## src/rtl/regymm_edgecounter.sv

```systemverilog
// regymm_edgecounter: N-channel synchronised edge counter and gated frequency meter.
// Each channel counts selected edges; latched snapshots are read one byte at a time on dout.
module regymm_edgecounter #(
  parameter int NCH         = 2,
  parameter int CNT_W       = 14,
  parameter int SYNC_STAGES = 2,
  parameter int GATE_CYCLES = 25000000,
  parameter int SATURATE    = 0,
  localparam int NB         = (CNT_W + 7) / 8,
  localparam int SEL_CH_W   = (NCH > 1) ? $clog2(NCH) : 1,
  localparam int SEL_B_W    = (NB > 1) ? $clog2(NB) : 1
) (
  input  logic                clk25,
  input  logic                rst_n,
  input  logic [NCH-1:0]      sig_in,
  input  logic [1:0]          edge_mode,
  input  logic                pause,
  input  logic                clear,
  input  logic                snap,
  input  logic                gate_en,
  input  logic [SEL_CH_W-1:0] sel_ch,
  input  logic [SEL_B_W-1:0]  sel_byte,
  output logic [7:0]          dout,
  output logic [NCH-1:0]      ovf,
  output logic                gate_done
);

  localparam int TW = $clog2(GATE_CYCLES);
  localparam int PW = $clog2(SYNC_STAGES + 2);
  localparam logic [TW-1:0] TIMER_LAST = TW'(GATE_CYCLES - 1);
  localparam logic [PW-1:0] PRIME_LAST = PW'(SYNC_STAGES + 1);

  logic [NCH-1:0][SYNC_STAGES-1:0] sync_q, sync_d;
  logic [NCH-1:0]                  edgeDly_q, edgeDly_d;
  logic [NCH-1:0][CNT_W-1:0]       cnt_q, cnt_d;
  logic [NCH-1:0][CNT_W-1:0]       snapshot_q, snapshot_d;
  logic [NCH-1:0]                  ovf_q, ovf_d;
  logic [TW-1:0]                   timer_q, timer_d;
  logic [PW-1:0]                   prime_q, prime_d;
  logic                            gateDone_q, gateDone_d;
  logic [7:0]                      dout_q, dout_d;

  logic                            primed;
  logic                            gateClose;
  logic [NCH-1:0]                  syncOut;
  logic [NCH-1:0]                  evt;
  logic [NB*8-1:0]                 selWide;

  function automatic logic edgeMatch(input logic [1:0] mode, input logic cur, input logic prev);
    logic m;
    unique case (mode)
      2'b00:   m = cur & ~prev;
      2'b01:   m = ~cur & prev;
      2'b10:   m = cur ^ prev;
      default: m = 1'b0;
    endcase
    return m;
  endfunction

  // Events stay masked until the synchroniser has flushed its post-reset zeros.
  always_comb begin
    primed  = (prime_q == PRIME_LAST);
    prime_d = primed ? prime_q : prime_q + PW'(1);
    for (int c = 0; c < NCH; c++) begin
      sync_d[c]    = {sync_q[c][SYNC_STAGES-2:0], sig_in[c]};
      syncOut[c]   = sync_q[c][SYNC_STAGES-1];
      edgeDly_d[c] = syncOut[c];
      evt[c]       = primed & ~pause & edgeMatch(edge_mode, syncOut[c], edgeDly_q[c]);
    end
  end

  always_comb begin
    gateClose = gate_en & ~pause & (timer_q == TIMER_LAST);
    if (clear || !gate_en || gateClose) begin
      timer_d = '0;
    end else if (pause) begin
      timer_d = timer_q;
    end else begin
      timer_d = timer_q + TW'(1);
    end
    gateDone_d = gateClose & ~clear;
  end

  // A gate close restarts the count with any event that coincides with it.
  always_comb begin
    for (int c = 0; c < NCH; c++) begin
      cnt_d[c]      = cnt_q[c];
      snapshot_d[c] = snapshot_q[c];
      ovf_d[c]      = ovf_q[c];
      if (clear) begin
        cnt_d[c]      = '0;
        snapshot_d[c] = '0;
        ovf_d[c]      = 1'b0;
      end else if (gateClose) begin
        snapshot_d[c] = cnt_q[c];
        cnt_d[c]      = evt[c] ? CNT_W'(1) : '0;
      end else begin
        if (snap && !gate_en) begin
          snapshot_d[c] = cnt_q[c];
        end
        if (evt[c]) begin
          if (cnt_q[c] == '1) begin
            ovf_d[c] = 1'b1;
            cnt_d[c] = (SATURATE != 0) ? cnt_q[c] : '0;
          end else begin
            cnt_d[c] = cnt_q[c] + CNT_W'(1);
          end
        end
      end
    end
  end

  always_comb begin
    dout_d  = '0;
    selWide = '0;
    for (int c = 0; c < NCH; c++) begin
      if (sel_ch == SEL_CH_W'(c)) begin
        selWide[CNT_W-1:0] = snapshot_q[c];
      end
    end
    for (int b = 0; b < NB; b++) begin
      if (sel_byte == SEL_B_W'(b)) begin
        dout_d = selWide[8*b +: 8];
      end
    end
  end

  always_ff @(posedge clk25 or negedge rst_n) begin
    if (!rst_n) begin
      sync_q     <= '0;
      edgeDly_q  <= '0;
      cnt_q      <= '0;
      snapshot_q <= '0;
      ovf_q      <= '0;
      timer_q    <= '0;
      prime_q    <= '0;
      gateDone_q <= 1'b0;
      dout_q     <= '0;
    end else begin
      sync_q     <= sync_d;
      edgeDly_q  <= edgeDly_d;
      cnt_q      <= cnt_d;
      snapshot_q <= snapshot_d;
      ovf_q      <= ovf_d;
      timer_q    <= timer_d;
      prime_q    <= prime_d;
      gateDone_q <= gateDone_d;
      dout_q     <= dout_d;
    end
  end

  assign dout      = dout_q;
  assign ovf       = ovf_q;
  assign gate_done = gateDone_q;

endmodule
```

## config.mk

```make
export PLATFORM = asap7
export DESIGN_NAME = regymm_edgecounter
export DESIGN_NICKNAME = d
export VERILOG_FILES = /design/src/rtl/regymm_edgecounter.sv
export SDC_FILE = /design/constraint.sdc
export NUM_CORES = 1
export LEC_CHECK = 0
export BUFFER_PORTS_ARGS = -buffer_cell BUFx2_ASAP7_75t_R
export CORE_UTILIZATION = 50
export CORNER = TC
export DETAILED_ROUTE_END_ITERATION = 8
export MAX_ROUTING_LAYER = M5
export PLACE_DENSITY = 0.69
export SYNTH_ARGS = -nofsm -noshare
export SYNTH_HDL_FRONTEND = slang
export SYNTH_SLANG_ARGS = --single-unit
```

## constraint.sdc

```tcl
# times in ps, capacitances in fF
create_clock -name clk25 -period 310 [get_ports clk25]
set_input_delay 0 -clock clk25 [delete_from_list [all_inputs] [get_ports clk25]]
set_output_delay 0 -clock clk25 [all_outputs]
set_load 0.5 [all_outputs]
```

==> results of run 1 <==
power by group through the flow:
stage	registers, uW	logic (uW)	clock network, uW
after floorplan	229	42.0	0
after global placement	228	56.2	0
after detailed placement	228	56.8	0
after CTS	221	62.9	200
after global routing	221	68.1	211
final	221	64.1	196
worst max-delay path: stages (launching register included):
cell	delay (ps)
DFFASRHQNx1	66
OR4x1	51
OR3x1	32
OR5x2	65
AND3x4	50
AO21x2	36
cells in the mapped netlist:
cell type	n	area, sq um
INVx1	91	3.98
TIEHIx1	1	0.0437
XNOR2x2	9	1.44
AND2x4	1	0.146
NAND3x1	2	0.321
OR5x2	1	0.131
AOI211x1	4	0.700
DFFASRHQNx1	100	37.9
AO21x1	31	2.71
NAND2x1	23	2.01
OR4x1	17	1.74
AO31x2	7	1.63
OR3x1	28	2.45
AND3x1	23	2.01
OAI21x1	16	1.87
BUFx12f	3	0.787
AO21x2	20	2.04
AOI21x1	1	0.117
AO211x2	1	0.233
AND3x2	1	0.102
BUFx2	24	1.75
OA31x2	1	0.219
OA211x2	43	5.02
OA21x2	4	0.408
AO32x1	2	0.233
BUFx6f	1	0.146
OR5x1	14	1.63
BUFx3	2	0.175
AND2x2	6	0.525
AND4x1	21	2.14
NOR3x1	6	0.962
AND5x1	2	0.233
OR2x2	12	1.05
NOR2x1	24	2.10
repair_timing:
action | in CTS | in global routing
cloned | 0 | 1
setup endpoints to repair | 7 | 25
hold buffers | 27 | 0
pin swaps | 0 | 7
setup buffers | 0 | 5
endpoints found under the hold margin | 68 | 0
gates resized for setup | 2 | 3
metrics by stage:
stage / power, uW / instance area (sq um) / util, % / TNS, ps / hold slack (ps)
finish: 482 / 93.2 / 59.9 / 0 / 0.330
global route: 500 / 93.2 / 59.9 / -54.5 / 1.15
CTS: 484 / 92.5 / 59.5 / 0 / 0.488
detailed placement: 285 / 88.9 / 57.2 / 0 / 5.55
global placement: 285 / 88.9 / 57.2 / 0 / 5.58
floorplan: 271 / 83.3 / - / 0 / -21.2
metal layers:
metal	wire (um)	global-route usage (%)	vias up
M4	123	2.52	14
M1	-	-	2145
M5	17	1.41	0
M3	783	18.1	265
M7	0	-	-
M2	579	20.3	3174
M6	0	-	0
kinds of logic after synthesis:
kind of cell              after synthesis  share of synthesized area [%]
other                                   1                         0.0554
xor gates and xnor gates                9                           1.83
AOI/OAI and AO/OA                     130                           19.2
buffers and inverters                 121                           8.66
DFF                                   100                           48.0
and+or+nand+nor                       181                           22.2
sequential cells by signal, indices dropped and copies added (netlist names):
register and cells:
cnt_q 28, sync_d 2, ovf 2, dout 8, timer_q 25, prime_q 2, gate_done 1, edgeDly_d 2
edgeDly_q 2, snapshot_q 28
how the worst max path moves through the flow:
stage          startpoint              to  slack, ps  cells after the start
4_1_cts        timer_q[0]       cnt_q[10]          1                      5
3_3_place_gp   timer_q[0]       cnt_q[10]          6                      5
2_1_floorplan  timer_q[0]  snapshot_q[10]        0.8                      7
3_5_place_dp   timer_q[0]       cnt_q[10]          4                      5
5_1_grt        timer_q[3]       cnt_q[14]         -5                      7
6_report       timer_q[3]   snapshot_q[5]          2                      5
final cells by class:
type / count / share of cell area (%)
repair buffers: 100 / 8.90
clock inverters: 3 / 0.297
multi-input cells: 321 / 37.0
flip-flops and latches: 100 / 40.7
clock buffers: 11 / 1.28
well taps: 92 / 2.88
inverters: 91 / 4.27
tie cells: 100 / 4.69
==> metrics.md, run 1 <==
| Metric | Value |
|---|---|
| Outcome | `complete, no violations` |
| Final std cells w/o fill | `818` |
| Clk slew on worst S/H paths | `28 ps` |
| Placed cell count | `771` |
| Total track usage | `11.3%` |
| Post-synthesis cell count | `542` |
| Syn_area_per_cell | `0.146 sq um` |
| Pre-CTS setup slack | `4.24 ps` |
| Starting Density | `50.7%` |
| Root Buffer | `BUFx4` |
| N_diodes | `0` |
| CTS tree | `built` |
| Critical Path Fanout Max | `28` |
| First-iteration detailed-routing DRC count | `162` |
| CP required | `373 ps` |
| Yosys warnings | `1` |
| Switching Fraction | `34.7%` |
| Fillers | `822` |
| P_sw | `167 uW` |
| Nets | `735` |
| Die area | `212 sq um` |
| Sequential Power Share | `45.9%` |
| Crit start category | `flop` |
| Setup crit end kind | `flop` |
| Final Critical Period | `308 ps` |
| # setup viols final | `0` |
| Worst-Skew Late Latency | `67 ps` |
| Floorplan Core Area | `156 sq um` |
| TritonCTS buffer count | `9` |
| Commonest non-fill, non-tap cells in the layout | `100 x DFFASRHQNx1, 100 x TIEHIx1, 91 x INVx1, 49 x BUFx3, 48 x BUFx2` |
| Rel. slew slack | `50.8%` |
| Power share of the clock group | `40.8%` |
| Fmax | `3.24 GHz` |
| Register-to-register setup slack | `2 ps` |
| Area Overhead vs Synth | `18.0%` |
| Proportion of layout cells with a drive suffix above 1 | `30.6%` |
| Wire per inst | `1.84 um` |
| Pins Over Slew Limit | `0` |
| IR drop worst, VDD | `0.00211 V` |
| Worst EP arrival | `371 ps` |
| PnR worst setup slack | `1.72 ps` |
| Final WL | `1.50 mm` |
| R2R cell count | `5` |
| Vias in the first global route | `5,071` |
| Max-Cap Viols | `0` |
| GR Overflow Total | `0` |
| #FFs+latches synth | `100` |
| RSZ-0062 raised after global routing | `yes` |
| Routability cong. | `0.576` |
| Clock sinks | `100` |
| Crit Path Class | `reg2reg` |
| Cell variety after synth | `34` |
| Final ANT Viol Nets | `0` |
| Internal | `314 uW` |
| Sequential share of the synthesized area | `48.0%` |
| Site row count | `46` |
| Drt via density | `6.84` |
| Pwr dens | `5170 nW/um^2` |
| Worst-margin pin slew | `158 ps` |
| Area of the multi-input gates | `34.5 sq um` |
| Max H-tree Level | `3` |
| Syn Std Cell Area | `79.0 sq um` |
| # DRC | `0` |
| Detailed Place HPWL | `1.03 mm` |
| Die Y | `14.6 um` |
| Sequential standard cell area | `37.9 sq um` |
| Vias | `5,598` |
| I/O pins | `23` |
| Die Wd | `14.6 um` |
| Final Skew | `5.73 ps` |
| Comb power frac | `13.3%` |
| FF-to-FF Start | `timer_q[3]` |
| First-pass GRT wire length | `2.41 mm` |
| HP Class | `in2async` |
| Max clock buf depth | `2` |
| Final Cycle Share | `99.4%` |
| Largest net degree at the start of global routing | `47` |
| Fin. Hold Viols | `0` |
| I/O Buffers | `22` |
| Lkg Pwr | `0.0694 uW` |
| Initial DRT Pass Iterations | `4` |
| Reg2reg end | `snapshot_q[5]` |
Power figures use the tool's default switching activity.
==> run 2: changes to the inputs <==
BUFFER_PORTS_ARGS = -buffer_cell BUFx3_ASAP7_75t_R   (was -buffer_cell BUFx2_ASAP7_75t_R)
==> run 2 against run 1 <==
Effect of this change:
- sequential power about the same
- register-to-register slack improved by 3 ps
- cell count unchanged
- setup slack improved by 3.0 ps
- combinational power increased by 3%
- design area increased by 0.31%
- wire length decreased by 0.13%
- non-clock buffer count increased by 1
- hold slack improved by 9.1 ps
- clock skew decreased by 0.59 ps
- sequential share of layout area decreased by 0.13 points
==> metrics.md, run 2 (synthesis results as in run 1) <==
| Metric | Value |
|---|---|
| Sequential Power Share | `44.9% (-1.0 points)` |
| Drt via density | `6.89 (+0.71%)` |
| Max H-tree Level | `3 (unchanged)` |
| Final WL | `1.50 mm (-0.13%)` |
| # DRC | `0 (unchanged)` |
| Site row count | `46 (unchanged)` |
| Comb power frac | `13.4% (about the same)` |
| TritonCTS buffer count | `9 (unchanged)` |
| Max-Cap Viols | `0 (unchanged)` |
| Final ANT Viol Nets | `0 (unchanged)` |
| First-pass GRT wire length | `2.42 mm (+0.29%)` |
| Critical Path Fanout Max | `4 (-86%)` |
| Final Critical Period | `305 ps (-2.96 ps)` |
| Floorplan Core Area | `156 sq um (unchanged)` |
| Power share of the clock group | `41.7% (+0.9 points)` |
| Max clock buf depth | `2 (unchanged)` |
| Fin. Hold Viols | `0 (unchanged)` |
| Die Y | `14.6 um (unchanged)` |
| Crit Path Class | `reg2reg` |
| CTS tree | `built` |
| Detailed Place HPWL | `1.03 mm (about the same)` |
| Final Cycle Share | `98.5% (-0.95 points)` |
| Pins Over Slew Limit | `0 (unchanged)` |
| Setup crit end kind | `flop` |
| RSZ-0062 raised after global routing | `yes` |
| Pwr dens | `5260 nW/um^2 (+1.8%)` |
| Die area | `212 sq um (unchanged)` |
| Largest regs | `cnt_q x28, snapshot_q x28, timer_q x25` |
| HP Class | `in2reg` |
| Hold path depth | `6` |
| Wire per inst | `1.83 um (-0.13%)` |
| Final Skew | `5.14 ps (-0.592 ps)` |
| Clock sinks | `100 (unchanged)` |
| Root Buffer | `BUFx4` |
| R2R cell count | `7 (+2)` |
| Fin util | `60.1% (+0.19 points)` |
| I/O pins | `23 (unchanged)` |
| Switching Fraction | `33.2% (-1.5 points)` |
| Routability cong. | `0.597 (+3.6%)` |
| Vias | `5,638 (+0.71%)` |
| Fillers | `851 (+3.5%)` |
| Nets | `736 (+0.14%)` |
| Largest net degree at the start of global routing | `48 (+2.1%)` |
| Commonest non-fill, non-tap cells in the layout | `100 x DFFASRHQNx1, 100 x TIEHIx1, 91 x INVx1, 69 x BUFx3, 43 x OA211x2` |
| Worst EP arrival | `358 ps (-13 ps)` |
| Rel. slew slack | `30.2% (-21 points)` |
| Starting Density | `50.7% (unchanged)` |
| Worst-margin pin slew | `223 ps (+65.8 ps)` |
| Die Wd | `14.6 um (unchanged)` |
| # setup viols final | `0 (unchanged)` |
| N_diodes | `0 (unchanged)` |
| Initial DRT Pass Iterations | `4 (unchanged)` |
| Cell area after layout | `93.5 sq um (+0.31%)` |
| I/O Buffers | `22 (unchanged)` |
| GR Overflow Total | `0 (unchanged)` |
| IR drop worst, VDD | `0.00238 V (+13%)` |
| P_sw | `163 uW (-2.3%)` |
| Area Overhead vs Synth | `18.4%` |
| CP required | `363 ps (-10 ps)` |
| Placed Area | `89.0 sq um (about the same)` |
| Total track usage | `11.4% (+0.11 points)` |
| Internal | `328 uW (+4.5%)` |
| Lkg Pwr | `0.0698 uW (+0.56%)` |
| First-iteration detailed-routing DRC count | `122 (-25%)` |
| Crit start category | `flop` |
| Clk slew on worst S/H paths | `29 ps (about the same)` |
| Outcome | `complete, no violations` |
| Vias in the first global route | `5,160 (+1.8%)` |
| Worst-Skew Late Latency | `66 ps (about the same)` |
| Fmax | `3.28 GHz (+0.97%)` |
| Proportion of layout cells with a drive suffix above 1 | `30.6% (unchanged)` |
-- run 2: changes by cell type in the layout (fill, tap and decap cells not counted), sizes merged --
cell	previous run	this run
BUF	111	113
INV	94	92
-- run 2: final timing paths --
path	from	to	slack, ps
max	timer_q[3]	cnt_q[14]	5
min	clear	gate_done	9
max reg2reg	timer_q[3]	cnt_q[14]	5
min reg2reg	sync_d[1]	edgeDly_d[0]	47
max in group asynchronous	rst_n	timer_q[15]	225
min in group asynchronous	rst_n	cnt_q[24]	15
-- run 2: timing repair --
| action | CTS | global route |
|---|---|---|
| gates cloned | 0 | 1 |
| endpoints found under the setup margin | 17 | 23 |
| pin swaps | 0 | 5 |
| hold endpoints to repair | 83 | 0 |
| resized for setup | 2 | 1 |
| setup buffers | 0 | 5 |
| hold buffers | 30 | 0 |
-- run 2: worst max-delay path, cell delays in order, from the launching register on --
cell,delay [ps]
DFFASRHQNx1,65
OR4x1,49
OR3x1,32
OR5x2,63
BUFx3,27
AO21x1,23
AOI21x1,12
BUFx2,19
-- run 2: metrics by stage --
stage               hold slack [ps]  setup TNS (ps)  instances  worst slack (ps)  power (uW)
CTS                            5.78               0        812             0.707         494
global placement               4.17               0        769              4.30         285
finish                         9.38               0        818              4.67         492
floorplan                     -21.2               0        641             0.777         271
detailed placement             4.11               0        769              1.45         286
global route                   7.01           -3.51        818             -1.15         511
-- run 2: cell type report --
| cell class | count | area, sq um | area share [%] |
|---|---|---|---|
| clock buffer | 12 | 1.44 | 1.54 |
| timing repair buffer | 101 | 8.51 | 9.11 |
| multi-input combinational | 321 | 34.5 | 36.9 |
| inverter | 91 | 3.98 | 4.26 |
| clock inverter | 1 | 0.102 | 0.109 |
| sequential | 100 | 37.9 | 40.6 |
| tie | 100 | 4.37 | 4.68 |
| tap | 92 | 2.68 | 2.87 |
-- run 2: power groups by stage --
stage	Combinational, uW	Sequential [uW]	Clock [uW]
floorplan	42.0	229	0
detailed placement	57.7	228	0
global route	69.6	221	221
global placement	57.1	228	0
finish	65.8	221	205
CTS	64.3	221	208
-- run 2: routing by layer --
| metal | wire length, um | global-route usage, % |
|---|---|---|
| M5 | 25 | 2.27 |
| M3 | 751 | 17.9 |
| M6 | 0 | - |
| M2 | 607 | 20.7 |
| M7 | 0 | - |
| M4 | 117 | 1.86 |
